===== config.mk =====
export PLATFORM = asap7
export DESIGN_NAME = uart_tx_arbiter
export DESIGN_NICKNAME = d
export VERILOG_FILES = /design/src/rtl/uart_tx_arbiter.sv
export SDC_FILE = /design/constraint.sdc
export NUM_CORES = 1
export LEC_CHECK = 0
export ABC_CLOCK_PERIOD_IN_PS = 750
export BUFFER_PORTS_ARGS = -buffer_cell BUFx2_ASAP7_75t_R
export CORE_ASPECT_RATIO = 0.5
export CORE_MARGIN = 1
export CORE_UTILIZATION = 45
export CORNER = BC
export CTS_CLUSTER_DIAMETER = 10
export DETAILED_ROUTE_END_ITERATION = 8
export PLACE_DENSITY = 0.67
export SLEW_MARGIN = 0
export SYNTH_ARGS = -nofsm -noshare
export SYNTH_HDL_FRONTEND = slang
export SYNTH_SLANG_ARGS = --single-unit

===== constraint.sdc =====
# times in ps, capacitances in fF
create_clock -name clk -period 750 [get_ports clk]
set_input_delay 37.5 -clock clk [delete_from_list [all_inputs] [get_ports clk]]
set_output_delay 37.5 -clock clk [all_outputs]
set_load 0.5 [all_outputs]

===== src/rtl/uart_tx_arbiter.sv =====
// Round-robin, message-locked arbiter sharing one UART transmitter between NREQ byte streams.
// Optional stall timeout is compiled in with `define UART_ARB_TIMEOUT_EN.
module uart_tx_arbiter #(
  parameter int          NREQ           = 2,
  parameter logic [23:0] GAP_CYCLES     = 24'd8000000,
  parameter logic [23:0] TIMEOUT_CYCLES = 24'd12000000
) (
  input  logic                 clk,
  input  logic                 reset,
  input  logic [NREQ-1:0]      req,
  input  logic [NREQ-1:0]      byte_valid,
  input  logic [8*NREQ-1:0]    byte_data,
  input  logic [NREQ-1:0]      byte_last,
  output logic [NREQ-1:0]      byte_ready,
  output logic [NREQ-1:0]      grant,
  input  logic                 tx_busy,
  output logic                 tx_data_valid,
  output logic [7:0]           tx_data_in,
  output logic                 timeout
);

  // state     | meaning
  // IDLE      | no grant, searching requests round-robin
  // LOAD      | granted, waiting for a byte while the UART is free
  // STROBE    | one-cycle load strobe to the UART
  // WAIT_BUSY | waiting for the UART to start shifting
  // WAIT_IDLE | waiting for the frame to finish
  // GAP       | inter-message idle gap, grant still held
  typedef enum logic [2:0] {
    IDLE, LOAD, STROBE, WAIT_BUSY, WAIT_IDLE, GAP
  } state_t;

  localparam int PW = (NREQ > 1) ? $clog2(NREQ) : 1;

  state_t          state, state_next;
  logic [PW-1:0]   rr_ptr, win;
  logic            found;
  logic [7:0]      sel_byte;
  logic            sel_last;
  logic            last_q;
  logic            xfer;
  logic            stall;
  logic            force_rel;
  logic            gap_done;
  logic [23:0]     cnt;
  logic [24:0]     cnt_inc;

  assign cnt_inc  = {1'b0, cnt} + 25'd1;
  assign gap_done = cnt_inc >= {1'b0, GAP_CYCLES};
  assign xfer     = |(byte_valid & byte_ready);

`ifdef UART_ARB_TIMEOUT_EN
  assign stall = ((state == LOAD) || (state == WAIT_BUSY) || (state == WAIT_IDLE)) &&
                 (cnt_inc >= {1'b0, TIMEOUT_CYCLES});
`else
  logic [23:0] tmo_unused;
  assign tmo_unused = TIMEOUT_CYCLES;
  assign stall      = 1'b0;
`endif

  // Search starts one past the last winner so every requester gets a turn.
  always_comb begin
    int idx;
    idx   = 0;
    win   = '0;
    found = 1'b0;
    for (int k = 1; k <= NREQ; k++) begin
      idx = int'(rr_ptr) + k;
      if (idx >= NREQ) idx = idx - NREQ;
      if (!found && req[idx[PW-1:0]]) begin
        found = 1'b1;
        win   = idx[PW-1:0];
      end
    end
  end

  // rr_ptr always holds the current owner while a grant is active.
  always_comb begin
    sel_byte = 8'h00;
    sel_last = 1'b0;
    for (int i = 0; i < NREQ; i++) begin
      if (rr_ptr == PW'(i)) begin
        sel_byte = byte_data[8*i +: 8];
        sel_last = byte_last[i];
      end
    end
  end

  always_ff @(posedge clk or negedge reset) begin
    if (!reset) begin
      state      <= IDLE;
      grant      <= '0;
      rr_ptr     <= PW'(NREQ - 1);
      tx_data_in <= 8'h00;
      last_q     <= 1'b0;
      cnt        <= '0;
    end else begin
      state <= state_next;
      cnt   <= ((state_next != state) || (state == IDLE)) ? 24'd0 : cnt + 24'd1;
      if ((state == IDLE) && found) begin
        grant  <= NREQ'(1) << win;
        rr_ptr <= win;
      end else if (((state == GAP) && gap_done) || force_rel) begin
        grant <= '0;
      end
      if ((state == LOAD) && xfer) begin
        tx_data_in <= sel_byte;
        last_q     <= sel_last;
      end
    end
  end

  always_comb begin
    state_next = state;
    force_rel  = 1'b0;
    case (state)
      IDLE:      if (found) state_next = LOAD;
      LOAD: begin
        if (xfer) state_next = STROBE;
        else if (stall) begin
          state_next = GAP;
          force_rel  = 1'b1;
        end
      end
      STROBE:    state_next = WAIT_BUSY;
      WAIT_BUSY: begin
        if (tx_busy) state_next = WAIT_IDLE;
        else if (stall) begin
          state_next = GAP;
          force_rel  = 1'b1;
        end
      end
      WAIT_IDLE: begin
        if (!tx_busy) state_next = last_q ? GAP : LOAD;
        else if (stall) begin
          state_next = GAP;
          force_rel  = 1'b1;
        end
      end
      GAP:       if (gap_done) state_next = IDLE;
      default:   state_next = IDLE;
    endcase
  end

  always_comb begin
    byte_ready    = ((state == LOAD) && !tx_busy) ? grant : '0;
    tx_data_valid = (state == STROBE);
`ifdef UART_ARB_TIMEOUT_EN
    timeout       = force_rel;
`else
    timeout       = 1'b0;
`endif
  end

endmodule


===== asap7_excerpts/config.mk =====
# From asap7/config.mk (excerpt)
# A value set with ?= is a default, which the design's own settings replace.
export DONT_USE_CELLS          = *x1p*_ASAP7* *xp*_ASAP7*
export DONT_USE_CELLS          += SDF* ICG*
export MIN_ROUTING_LAYER       ?= M2
export MIN_CLK_ROUTING_LAYER   ?= M4
export MAX_ROUTING_LAYER       ?= M7

===== asap7_excerpts/tech.lef =====
# From asap7/lef/asap7_tech_1x_201209.lef (excerpt)
LAYER M2
  TYPE ROUTING ;
  DIRECTION HORIZONTAL ;
  WIDTH 0.018 ;
  PITCH 0.045 0.036 ;
END M2
LAYER M3
  TYPE ROUTING ;
  DIRECTION VERTICAL ;
  PITCH 0.036 ;
  WIDTH 0.018 ;
END M3
LAYER M4
  TYPE ROUTING ;
  DIRECTION HORIZONTAL ;
  PITCH 0.048 ;
  WIDTH 0.024 ;
END M4
LAYER M5
  TYPE ROUTING ;
  DIRECTION VERTICAL ;
  PITCH 0.048 ;
  WIDTH 0.024 ;
END M5
LAYER M6
  TYPE ROUTING ;
  DIRECTION HORIZONTAL ;
  PITCH 0.064 ;
  WIDTH 0.032 ;
END M6
LAYER M7
  TYPE ROUTING ;
  DIRECTION VERTICAL ;
  PITCH 0.064 ;
  WIDTH 0.032 ;
  TYPE ROUTING ;
  DIRECTION VERTICAL ;
END M7
# From asap7/lef/asap7sc7p5t_28_R_1x_220121a.lef (excerpt)
SITE asap7sc7p5t
  CLASS CORE ;
  SIZE 0.054 BY 0.270 ;
END asap7sc7p5t

===== asap7_excerpts/setRC.tcl =====
# From asap7/setRC.tcl (excerpt)
# Resistance in kohm and capacitance in fF, per um of wire. Final timing uses extracted values instead.
set_layer_rc -layer M2 -resistance 4.62311E-02 -capacitance 1.84542E-01
set_layer_rc -layer M3 -resistance 3.63251E-02 -capacitance 1.53955E-01
set_layer_rc -layer M4 -resistance 2.03083E-02 -capacitance 1.89434E-01
set_layer_rc -layer M5 -resistance 1.93005E-02 -capacitance 1.71593E-01
set_layer_rc -layer M6 -resistance 1.18619E-02 -capacitance 1.76146E-01
set_layer_rc -layer M7 -resistance 1.25311E-02 -capacitance 1.47030E-01
set_wire_rc -signal -resistance 3.23151E-02 -capacitance 1.73323E-01
set_wire_rc -clock -resistance 5.13971E-02 -capacitance 1.44549E-01

===== asap7_excerpts/cells.lib =====
/* Excerpt of the cell library that the flow read, with its values unchanged. Cells: for some kinds
   of gate, the type with the most total area after synthesis of run 1. It also covers part of the
   worst setup path after layout of run 1. Delay tables are given for some arcs of that path, cut to
   the rows and columns near its slews and loads. Where several tables fit an arc's edges, the
   slowest sets its delay; tables that set no delay on this path are left out. Units and nominal
   conditions, the same in each file, are given once. Everything else is left out. */
/* asap7/lib/NLDM/asap7sc7p5t_AO_RVT_FF_nldm_211120.lib.gz */
library (asap7sc7p5t_AO_RVT_FF_nldm_211120) {
  delay_model : table_lookup;
  capacitive_load_unit (1,ff);
  leakage_power_unit : "1pW";
  time_unit : "1ps";
  voltage_unit : "1V";
  nom_temperature : 0;
  nom_voltage : 0.77;
  operating_conditions (PVT_0P77V_0C) {
    process : 1;
    temperature : 0;
    voltage : 0.77;
  }
  lu_table_template (delay_template_7x7_x1) {
    variable_1 : input_net_transition;
    variable_2 : total_output_net_capacitance;
  }
  cell (AO211x2_ASAP7_75t_R) {
    area : 0.23328;
    pin (Y) {
      direction : output;
      function : "(A1 * A2) + (B) + (C)";
      timing () {
        related_pin : "A2";
        timing_sense : positive_unate;
        timing_type : combinational;
        cell_fall (delay_template_7x7_x1) {
          index_1 ("5, 10, 20");
          index_2 ("1.44, 2.88");
          values ( \
            "17.1836, 19.6732", \
            "18.2362, 20.7187", \
            "19.9578, 22.4503" \
          );
        }
      }
    }
    pin (A1) {
      direction : input;
      capacitance : 0.99904;
      rise_capacitance : 0.983469;
      fall_capacitance : 0.99904;
    }
    pin (A2) {
      direction : input;
      capacitance : 0.946684;
      rise_capacitance : 0.937693;
      fall_capacitance : 0.946684;
    }
    pin (B) {
      direction : input;
      capacitance : 0.903784;
      rise_capacitance : 0.888468;
      fall_capacitance : 0.903784;
    }
    pin (C) {
      direction : input;
      capacitance : 0.944065;
      rise_capacitance : 0.944065;
      fall_capacitance : 0.942056;
    }
  }
  cell (AO21x1_ASAP7_75t_R) {
    area : 0.08748;
    leakage_power () {
      value : 82.0151;
    }
    pin (Y) {
      direction : output;
      function : "(A1 * A2) + (B)";
    }
    pin (A1) {
      direction : input;
      capacitance : 0.620008;
      rise_capacitance : 0.620008;
      fall_capacitance : 0.611597;
    }
    pin (A2) {
      direction : input;
      capacitance : 0.634173;
      rise_capacitance : 0.634173;
      fall_capacitance : 0.634001;
    }
    pin (B) {
      direction : input;
      capacitance : 0.634463;
      rise_capacitance : 0.626818;
      fall_capacitance : 0.634463;
    }
  }
}
/* asap7/lib/NLDM/asap7sc7p5t_INVBUF_RVT_FF_nldm_220122.lib.gz */
library (asap7sc7p5t_INVBUF_RVT_FF_nldm_211120) {
  cell (INVx1_ASAP7_75t_R) {
    area : 0.04374;
    leakage_power () {
      value : 32.6162;
    }
    pin (Y) {
      direction : output;
      function : "!A";
    }
    pin (A) {
      direction : input;
      capacitance : 0.683716;
      rise_capacitance : 0.683678;
      fall_capacitance : 0.683716;
    }
  }
}
/* asap7/lib/NLDM/asap7sc7p5t_OA_RVT_FF_nldm_211120.lib.gz */
library (asap7sc7p5t_OA_RVT_FF_nldm_211120) {
  lu_table_template (delay_template_7x7_x1) {
    variable_1 : input_net_transition;
    variable_2 : total_output_net_capacitance;
  }
  cell (OA211x2_ASAP7_75t_R) {
    area : 0.11664;
    pin (Y) {
      direction : output;
      function : "(A1 * B * C) + (A2 * B * C)";
      timing () {
        related_pin : "C";
        timing_sense : positive_unate;
        timing_type : combinational;
        when : "(A1 * A2 * B)";
        cell_fall (delay_template_7x7_x1) {
          index_1 ("40, 80");
          index_2 ("1.44, 2.88, 5.76");
          values ( \
            "39.046, 41.9706, 46.5695", \
            "51.105, 54.2167, 59.0118" \
          );
        }
      }
    }
    pin (A1) {
      direction : input;
      capacitance : 0.541166;
      rise_capacitance : 0.536639;
      fall_capacitance : 0.541166;
    }
    pin (A2) {
      direction : input;
      capacitance : 0.570419;
      rise_capacitance : 0.570067;
      fall_capacitance : 0.570419;
    }
    pin (B) {
      direction : input;
      capacitance : 0.437017;
      rise_capacitance : 0.437017;
      fall_capacitance : 0.430291;
    }
    pin (C) {
      direction : input;
      capacitance : 0.447261;
      rise_capacitance : 0.447261;
      fall_capacitance : 0.439142;
    }
  }
}
/* asap7/lib/NLDM/asap7sc7p5t_SIMPLE_RVT_FF_nldm_211120.lib.gz */
library (asap7sc7p5t_SIMPLE_RVT_FF_nldm_250407) {
  lu_table_template (delay_template_7x7) {
    variable_1 : input_net_transition;
    variable_2 : total_output_net_capacitance;
  }
  cell (AND2x2_ASAP7_75t_R) {
    area : 0.08748;
    cell_leakage_power : 91.3895;
    leakage_power () {
      value : 91.3895;
    }
    pin (Y) {
      direction : output;
      function : "(A * B)";
    }
    pin (A) {
      direction : input;
      capacitance : 0.565527;
      rise_capacitance : 0.565527;
      fall_capacitance : 0.554236;
    }
    pin (B) {
      direction : input;
      capacitance : 0.577011;
      rise_capacitance : 0.576139;
      fall_capacitance : 0.577011;
    }
  }
  cell (OR3x2_ASAP7_75t_R) {
    area : 0.10206;
    pin (Y) {
      direction : output;
      function : "(A) + (B) + (C)";
      timing () {
        related_pin : "A";
        timing_sense : positive_unate;
        timing_type : combinational;
        cell_fall (delay_template_7x7) {
          index_1 ("20, 40");
          index_2 ("11.52, 23.04");
          values ( \
            "42.3575, 56.557", \
            "47.9098, 62.1098" \
          );
        }
      }
    }
    pin (A) {
      direction : input;
      capacitance : 0.654571;
      rise_capacitance : 0.654571;
      fall_capacitance : 0.653536;
    }
    pin (B) {
      direction : input;
      capacitance : 0.613134;
      rise_capacitance : 0.601292;
      fall_capacitance : 0.613134;
    }
    pin (C) {
      direction : input;
      capacitance : 0.643408;
      rise_capacitance : 0.630368;
      fall_capacitance : 0.643408;
    }
  }
}
/* asap7/lib/NLDM/asap7sc7p5t_SEQ_RVT_FF_nldm_220123.lib */
library (asap7sc7p5t_SEQ_RVT_FF_nldm_220123) {
  lu_table_template (delay_template_7x7) {
    variable_1 : input_net_transition;
    variable_2 : total_output_net_capacitance;
  }
  cell (DFFASRHQNx1_ASAP7_75t_R) {
    area : 0.37908;
    leakage_power () {
      value : 190.671;
    }
    pin (QN) {
      direction : output;
      function : "IQN";
      timing () {
        related_pin : "CLK";
        timing_sense : non_unate;
        timing_type : rising_edge;
        cell_fall (delay_template_7x7) {
          index_1 ("10, 20");
          index_2 ("2.88, 5.76");
          values ( \
            "48.2945, 57.9249", \
            "51.0991, 60.73" \
          );
        }
      }
    }
    pin (CLK) {
      direction : input;
      capacitance : 0.503152;
      rise_capacitance : 0.503152;
      fall_capacitance : 0.502958;
    }
    pin (D) {
      direction : input;
      capacitance : 0.623429;
      rise_capacitance : 0.623429;
      fall_capacitance : 0.620511;
    }
    pin (RESETN) {
      direction : input;
      capacitance : 0.802909;
      rise_capacitance : 0.802909;
      fall_capacitance : 0.800303;
    }
    pin (SETN) {
      direction : input;
      capacitance : 1.16446;
      rise_capacitance : 1.16211;
      fall_capacitance : 1.16446;
    }
    ff (IQN,IQNN) {
      clear : "!SETN";
      clocked_on : "CLK";
      next_state : "!D";
      preset : "!RESETN";
    }
  }
}

# The excerpt's cells in the synthesized netlist of run 1
synth_cells_by_type:
  columns: ["cell", "n", "total_area_um2"]
  rows:
  - ["DFFASRHQNx1", 39, 14.784]
  - ["AO21x1", 32, 2.799]
  - ["AND2x2", 29, 2.537]
  - ["INVx1", 22, 0.962]
  - ["OA211x2", 7, 0.816]
  - ["OR3x2", 3, 0.306]
  - ["AO211x2", 1, 0.233]
  - ["types not in the excerpt (30)", 103, 11.008]
  - ["all cells", 236, 33.447]

# Cell delays on the worst setup path of the routed design of run 1
# Extracted parasitics: loads include the wires, and delays are computed at the effective capacitance, not at the whole load.
layout_launch:
  kind: "reg-to-reg"
  launch_clk_at_ps: 40.8
layout_arcs:
  columns: ["cell", "pins", "edge_in_out", "wire_delay_in_ps", "input_transition_ps", "fanout", "load_cap_fF", "cell_delay_ps", "t_out_ps"]
  rows:
  - ["DFFASRHQNx1", "CLK -> QN", "rise -> fall", 0.0, 17.4, 5, 4.39, 55.2, 96.1]
  - ["OR4x2", "D -> Y", "fall -> fall", 0.3, 35.9, 6, 5.19, 43.2, 139.5]
  - ["OR3x2", "A -> Y", "fall -> fall", 0.6, 23.1, 13, 13.29, 44.7, 184.8]
  - ["OR2x4", "B -> Y", "fall -> fall", 1.3, 41.7, 6, 4.70, 35.6, 221.7]
  - ["OA22x2", "B2 -> Y", "fall -> fall", 0.3, 14.9, 1, 1.07, 21.1, 243.1]
  - ["AO211x2", "A2 -> Y", "fall -> fall", 0.1, 7.7, 2, 2.11, 18.8, 262.0]
  - ["AO31x2", "A2 -> Y", "fall -> fall", 0.2, 9.7, 22, 14.84, 28.5, 290.8]
  - ["OA211x2", "C -> Y", "fall -> fall", 4.2, 45.7, 1, 0.65, 39.1, 334.2]
layout_path_end:
  t_arrival_ps: 334.2
  required_ps: 787.5
  path_slack_ps: 453.4

==> results of run 1 <==
## cells in the mapped netlist (5+ instances only)
library cell and instances:
AND2x2 29, AND3x1 19, AO21x1 32, BUFx2 6
DFFASRHQNx1 39, INVx1 22, NAND2x1 10, OA211x2 7
OA21x2 6, OAI21x1 7, OR2x2 6, OR3x1 5
OR4x1 5, XOR2x2 5
## power by group through the flow
stage | Clock [µW] | Sequential [µW] | Combinational, µW
detailed placement | 0 | 97.7 | 119
finish | 52.9 | 96.1 | 118
global route | 55.4 | 97.4 | 124
floorplan | 0 | 91.6 | 108
global placement | 0 | 97.5 | 118
CTS | 53.7 | 96.2 | 119
## kinds of logic after synthesis
family          after synthesis  synth area share
simple gates                 93             0.262
xor+xnor                      6            0.0288
flops                        39             0.442
buf+inv                      33            0.0593
compound gates               63             0.205
other cells                   2           0.00262
## sequential cells by signal, summed over array words and instances, names as in the netlist
| signal | count |
|---|---|
| cnt | 24 |
| grant | 2 |
| last_q | 1 |
| rr_ptr | 1 |
| state | 3 |
| tx_data_in | 8 |
## layer usage
metal | GRT usage | share of wire
M7 | 0 | 0
M6 | 0 | 0
M5 | 0.0166 | 0.030
M4 | 0.0288 | 0.11
M3 | 0.113 | 0.46
M2 | 0.150 | 0.40
## worst paths after layout
kind,startpoint,end,slack [ps],cells past startpoint
setup / recovery,cnt[0],cnt[17],453,7
hold / removal,reset,cnt[18],16,1
setup reg to reg,cnt[0],cnt[17],453,7
hold reg to reg,last_q,last_q,48,2
max in group asynchronous,reset,rr_ptr,679,1
min in group clk,req[0],rr_ptr,19,3
## worst register-to-register path, stage by stage, from the launching register on
cell	delay, ps
DFFASRHQNx1	55
OR4x2	43
OR3x2	45
OR2x4	37
OA22x2	21
AO211x2	19
AO31x2	29
OA211x2	43
## per-stage QoR
stage | cell area [µm²] | total power [µW] | setup WS, ps | hold WS, ps
2_1_floorplan | 35.1 | 200 | 489 | 11.7
3_3_place_gp | 38.1 | 215 | 460 | 47.8
3_5_place_dp | 38.1 | 216 | 457 | 47.9
4_1_cts | 38.9 | 269 | 454 | 17.8
5_1_grt | 38.9 | 277 | 445 | 18.2
6_report | 38.9 | 267 | 453 | 15.9
## cell type report
cell class,instances,area [µm²],area share
Clock buffer,6,0.744,0.0191
Clock inverter,1,0.102,0.00262
Inverter,22,0.962,0.0247
Multi-Input combinational cell,162,16.6,0.426
Sequential cell,39,14.8,0.380
Tap cell,44,1.28,0.0330
Tie cell,40,1.75,0.0450
Timing Repair Buffer,37,2.70,0.0693
==> reports/metrics.cfg, run 1 <==
[run_status]
status = complete, no violations

[final_layout]
mostFrequentLayoutCells = DFFASRHQNx1, TIEHIx1, BUFx2, AO21x1, AND2x2
nFillCells = 406
diodes = 0
instances_no_fill = 351
postLayoutCoreUtil = 0.539
syn2layout_area_growth_pct = 16.3
fin_nets = 332
drive_gt1_frac = 0.365

[pwr]
power.internal_uw = 169
max-vdd-ir-drop_mv = 2.36
p_per_area_nw_per_um2 = 6870
p_sw_uw = 98.2
leakagePower_uw = 0.0191
p_seq_frac = 0.360
comb_power_share = 0.442
sw_frac_of_total = 0.367
power_frac_clock = 0.198

[synth]
synth_area_leaders = DFFASRHQNx1, AO21x1, AND2x2, AND3x1, INVx1
avgSynthCellArea_um2 = 0.142
synth_top_area_share = 0.442
synthCells = 236
synth_cell_types = 37
synth_seq_cells = 39
ys.warnings.count = 1
synthFlopType = DFFASRHQNx1
synth_seq_area_share = 0.442
netlist_area_um2 = 33.4
async_flop_share = 1.00
yosysTopAreaCell = DFFASRHQNx1

[global_route]
grt_max_degree = 40
grt_pass1_vias = 2173
grt.overflow.total = 0
grt_pass1_wl_um = 938
track_usage = 0.0623

[placed_design]
place_hpwl_um = 418
place_congestion = 0.515
portBuffers = 37
dp.cells = 344

[clocking]
postCtsSetupBuffers = 0
htreeDepth = 2
cts.sinks = 39
numCtsBuffers = 5
clk_latency_ps = 42
cts_hold_buf = 0
clk_path_buf_depth = 2
cts_resized = 0
path_clk_slew_ps = 18
tritoncts = built
clockRootBuffer = BUFx4

[setup_path]
setup.worst_path.class = register to register
crit_family = simple AND/OR/NAND/NOR gates
path_cells = OR4x2 > OR3x2 > OR2x4 > OA22x2 > AO211x2 > AO31x2 > OA211x2
crit_buf_inv = 0
crit_path_max_incr_delay_ps = 55
slowest_stage = DFFASRHQNx1
crit_path_end_kind = register
cp_data_required_time_ps = 788
arrival_ps = 334
setup.worst_path.start_class = register
worstPathMaxFanout = 22

[floorplanning]
io_pins = 39
start_util = 0.463
fp-row-count = 22
die_w_um = 14.2
dieArea_um2 = 115
core_um2 = 72.2
die_h_um = 8.10

[timing]
hold_violations = 0
clock.fmax_mhz = 3370
setup_violations = 0
slew_headroom = 0.596
skew_ps = 2.37
rsz0062_at_grt = false
worstMarginPinSlew_ps = 129
drv_slew = 0
finalCritPeriodShare = 0.396
finalCriticalPeriod_ps = 297
tns_ps = 0

[drt]
firstDrtPassIters = 2
m2Wirelength_um = 228
drc = 0
wl_m3_um = 257
dr_total_vias = 2285
wirelength_um = 564
m4_length_um = 61
first_iter_violations = 60
via_per_inst = 6.51
wire_per_inst_um = 1.61
ant_nets = 0

[min_path]
hp-class = input pin to async pin

[job]
max_cap_viol_count = 0

Power figures use the tool's default switching activity.
==> run 2: changes to the inputs <==
- ABC_AREA: not set -> 1
- ABC_CLOCK_PERIOD_IN_PS: 750 -> 280
- PLACE_DENSITY: 0.67 -> 0.66
- clock period: 750 -> 280 ps (I/O delays scaled with it)
==> reports/metrics.cfg, run 2 <==
[synth]
synthFlopType = DFFASRHQNx1
synth_cell_types = 26
synth_seq_area_share = 0.353
netlist_area_um2 = 41.9
synthCells = 288
synth_area_leaders = DFFASRHQNx1, NOR2x1, NOR3x2, NAND2x1, XOR2x2
avgSynthCellArea_um2 = 0.145
synth.most_common_cell = NOR2x1
synth_seq_cells = 39
synthTopCellsByCount = NOR2x1, INVx1, DFFASRHQNx1
synth_top_area_share = 0.353
async_flop_share = 1.00
yosysTopAreaCell = DFFASRHQNx1
ys.warnings.count = 1

[placed_design]
placed_cell_area_um2 = 49.1
place_congestion = 0.505
place_hpwl_um = 566
place_ws_ps = -6.33
dp.cells = 432
portBuffers = 37

[drt]
ant_nets = 0
first_iter_violations = 40
drc = 0
wire_per_inst_um = 1.55
dr_total_vias = 2678
firstDrtPassIters = 2
via_per_inst = 5.87
wirelength_um = 707

[timing]
fin_ws_ps = -7.54
finalCritPeriodShare = 1.03
drv_slew = 0
worstMarginPinSlew_ps = 131
slew_headroom = 0.591
setup_violations = 24
clock.fmax_mhz = 3480
skew_ps = 2.72
hold_violations = 0
whs_ps = 3.59
finalCriticalPeriod_ps = 288
rsz0062_at_grt = true

[global_route]
track_usage = 0.0678
grt-busiest-layer = M2
grt_util_m2 = 0.158
use_m3 = 0.126
grt_max_degree = 40
grt_pass1_wl_um = 1190
grt.overflow.total = 0
grt_pass1_vias = 2591
m4_usage = 0.0262

[floorplanning]
core_um2 = 88.2
start_util = 0.475
fp-row-count = 24
dieArea_um2 = 138
die_h_um = 8.82
io_pins = 39
die_w_um = 15.6

[final_layout]
diodes = 0
syn2layout_area_growth_pct = 22.7
instances_no_fill = 456
layout_commonest_cell = BUFx2
nFillCells = 429
top_register = cnt
fin_nets = 434
drive_gt1_frac = 0.360
largest_reg_flops = 24
mostFrequentLayoutCells = BUFx2, NOR2x1, INVx1, DFFASRHQNx1, TIEHIx1
stdcell_area_um2 = 51.4
top_regs = cnt: 24 flops, tx_data_in: 8 flops, state: 3 flops

[run_status]
status = finished with violations
failed_checks = negative setup slack

[clocking]
clockRootBuffer = BUFx4
htreeDepth = 2
clk_latency_ps = 42
cts.sinks = 39
clk_path_buf_depth = 2
path_clk_slew_ps = 17
numCtsBuffers = 5
tritoncts = built

[setup_path]
cp_data_required_time_ps = 309
arrival_ps = 316
setup.worst_path.class = register to register
crit_path_end_kind = register
setup.worst_path.start_class = register
worstPathMaxFanout = 14

[pwr]
leakagePower_uw = 0.0259
max-vdd-ir-drop_mv = 4.23
p_per_area_nw_per_um2 = 18200
power.total_uw = 937

[min_path]
hp-class = input pin to register

[job]
max_cap_viol_count = 0

## run 2: changes by cell type in the layout (fill, tap and decap cells not counted), sizes merged, moves of 7 or more
cell,delta
AO21,-12
AND2,-17
XOR2,+9
OR3,-11
OA211,-7
INV,+18
NAND2,+26
NOR2,+50
BUF,+46
NOR3,+23
AND3,-15
## run 2: layout make-up
cell class | instances | area [µm²] | area share
sequential | 39 | 14.8 | 0.288
multi-input combinational | 199 | 24.0 | 0.468
clock inverter | 1 | 0.0875 | 0.00170
inverter | 40 | 1.75 | 0.0341
clock buffer | 5 | 0.510 | 0.00993
timing repair buffer | 84 | 7.06 | 0.137
tap | 48 | 1.40 | 0.0272
tie | 40 | 1.75 | 0.0341
## run 2: cells by family after synthesis
group / synth area share
DFF: 0.353
buffers and inverters: 0.0738
other: 0.00209
AOI/OAI and AO/OA: 0.0951
and+or+nand+nor: 0.407
xor gates and xnor gates: 0.0693
## run 2: routing by layer
metal	part of all wire	vias to the layer above	wire (µm)
M3	0.46	122	328
M7	0	-	0
M4	0.096	23	68
M1	-	1080	-
M2	0.40	1453	285
M5	0.035	0	25
M6	0	0	0
## run 2: worst max-delay path, stage by stage, from the launching register on
cell and delay, ps:
DFFASRHQNx1 50, NOR2x2 17, NAND2x2 18, BUFx6f 17, NOR2x2 8, BUFx3 17, NAND3x1 20, NAND3x1 12
NOR2x1 10, NAND2x1 11, NOR2x1 10, NOR2x1 11, NAND2x1 13, AOI21x1 13, BUFx10 24, NOR3x1 13
## run 2: worst paths after layout
check	from	endpoint	slack (ps)	depth (start not counted)
worst max-delay path	cnt[1]	cnt[8]	-8	15
worst min-delay path	tx_busy	state[2]	4	4
worst max register to register	cnt[1]	cnt[8]	-8	15
worst min register to register	grant[1]	grant[1]	39	1
max in group asynchronous	reset	rr_ptr	227	2
min in group asynchronous	reset	state[0]	5	2
## run 2: where the power goes
group	leakage (µW)	total, µW	internal [µW]	switching [µW]
logic	0.0213	562	225	337
clock network	0.000446	115	45.3	69.7
registers	0.00411	260	215	44.7
## run 2: stage by stage
| stage | TNS (ps) | util |
|---|---|---|
| 2_1_floorplan | -334 | - |
| 3_3_place_gp | -47.1 | 0.556 |
| 3_5_place_dp | -101 | 0.556 |
| 4_1_cts | -95.6 | 0.581 |
| 5_1_grt | -361 | 0.583 |
| 6_report | -97.8 | 0.583 |
## run 2: repair_timing
item,in CTS,in global routing
hold buffers,15,0
setup endpoints to repair,24,24
pin swaps,3,0
setup buffers,3,0
hold endpoints to repair,48,0
resized for setup,1,3
==> run 3: changes to the inputs <==
- CTS_BUF_LIST: not set -> BUFx16f_ASAP7_75t_R
==> reports/metrics.cfg, run 3 (same netlist as run 2, synthesis figures left out) <==
[global_route]
track_usage = 0.0671
grt_max_degree = 40
grt_pass1_vias = 2536
grt.overflow.total = 0
grt_pass1_wl_um = 1170

[run_status]
failed_checks = negative setup slack
status = finished with violations

[placed_design]
placed_cell_area_um2 = 49.1
place_ws_ps = -6.33
place_congestion = 0.505
place_hpwl_um = 566
portBuffers = 37

[setup_path]
arrival_ps = 302
worst_r2r_path_depth = 15
cp_data_required_time_ps = 296
worstPathMaxFanout = 14
setup.worst_path.start_class = register
crit_path_end_kind = register
setup.worst_path.class = register to register

[min_path]
hp-class = input pin to register
whs_path_depth = 3

[timing]
worstMarginPinSlew_ps = 134
rsz0062_at_grt = true
setup_violations = 21
slew_headroom = 0.582
skew_ps = 1.95
fin_ws_ps = -5.92
drv_slew = 0
finalCriticalPeriod_ps = 286
hold_violations = 0
finalCritPeriodShare = 1.02
clock.fmax_mhz = 3500

[final_layout]
syn2layout_area_growth_pct = 22.1
top_regs = cnt: 24 flops, tx_data_in: 8 flops, state: 3 flops
fin_nets = 419
layout_commonest_cell = NOR2x1
postLayoutCoreUtil = 0.580
largest_reg_flops = 24
diodes = 0
multi_input_area_um2 = 23.9
mostFrequentLayoutCells = NOR2x1, INVx1, DFFASRHQNx1, TIEHIx1, BUFx2
nFillCells = 430
regArea_um2 = 14.8
drive_gt1_frac = 0.331
top_register = cnt
stdcell_area_um2 = 51.1

[clocking]
cts.sinks = 39
tritoncts = built
clk_latency_ps = 31
htreeDepth = 2
clockRootBuffer = BUFx16f
path_clk_slew_ps = 8
cts_hold_buf = 0
clk_path_buf_depth = 2
numCtsBuffers = 5

[drt]
wirelength_um = 702
drc = 0
firstDrtPassIters = 2
dr_total_vias = 2634
wl_m3_um = 328
first_iter_violations = 43
m4_length_um = 64
wire_per_inst_um = 1.59
via_per_inst = 5.97
m2Wirelength_um = 283
ant_nets = 0
highest_layer = M5

[floorplanning]
die_w_um = 15.6
start_util = 0.475
die_h_um = 8.82
fp-row-count = 24
io_pins = 39
core_um2 = 88.2
dieArea_um2 = 138

[pwr]
max-vdd-ir-drop_mv = 4.25
leakagePower_uw = 0.0261
p_per_area_nw_per_um2 = 20800

[job]
max_cap_viol_count = 0

[run 3: cell types whose count changed in the layout (fill, tap and decap cells not counted), sizes merged]
cell	before	now
BUF	89	74
[run 3: repair_timing]
| item | 4_1_cts | 5_1_grt |
|---|---|---|
| setup buffers | 3 | 0 |
| gates cloned | 0 | 0 |
| setup endpoints to repair | 24 | 24 |
| resized for setup | 1 | 0 |
| pin swaps | 5 | 0 |
| endpoints found under the hold margin | 0 | 0 |
[run 3: path summary, 6_finish.rpt]
| check | slack, ps | endpoint | from |
|---|---|---|---|
| max | -6 | cnt[8] | cnt[1] |
| min | 4 | grant[0] | req[1] |
| max reg2reg | -6 | cnt[8] | cnt[1] |
| min reg2reg | 39 | grant[0] | grant[0] |
| max in group asynchronous | 224 | rr_ptr | reset |
| min in group asynchronous | 7 | state[0] | reset |
[run 3: per-stage QoR]
stage	hold slack, ps	power (µW)	TNS, ps	instances
after global routing	3.03	1100	-339	441
after CTS	2.79	1070	-51.6	441
after floorplan	-11.8	757	-334	326
after global placement	36.4	799	-47.1	432
after detailed placement	36.9	807	-101	432
final	4.08	1060	-63.0	441
[run 3: area by class of cell]
cell class,count,share of cell area
clock buffer,5,0.0314
clock inverter,1,0.00171
inverter,40,0.0342
multi-input combinational,199,0.468
sequential,39,0.289
tap,48,0.0274
tie,40,0.0342
timing repair buffer,69,0.114
[run 3: power breakdown]
part | switching [µW] | internal (µW) | total, µW
registers | 44.7 | 217 | 262
logic | 336 | 213 | 550
clock network | 85.7 | 165 | 250
[run 3: critical path: stages, from the launching register on]
cell         delay, ps
DFFASRHQNx1         47
NOR2x2              17
NAND2x2             18
BUFx6f              16
NOR2x2               7
NAND2x1             14
XOR2x2              27
NOR2x1              10
NAND2x1             11
NOR2x1              11
NOR2x1              11
NOR2x1              11
NAND2x1             13
AOI21x1             13
BUFx10              24
NOR3x1              12
[run 3: routing by layer]
metal  vias up  global-route usage
M2        1446               0.157
M3         114               0.123
M6           0                   0
M1        1051                   -
M5           0              0.0213
M7           -                   0
M4          23              0.0265
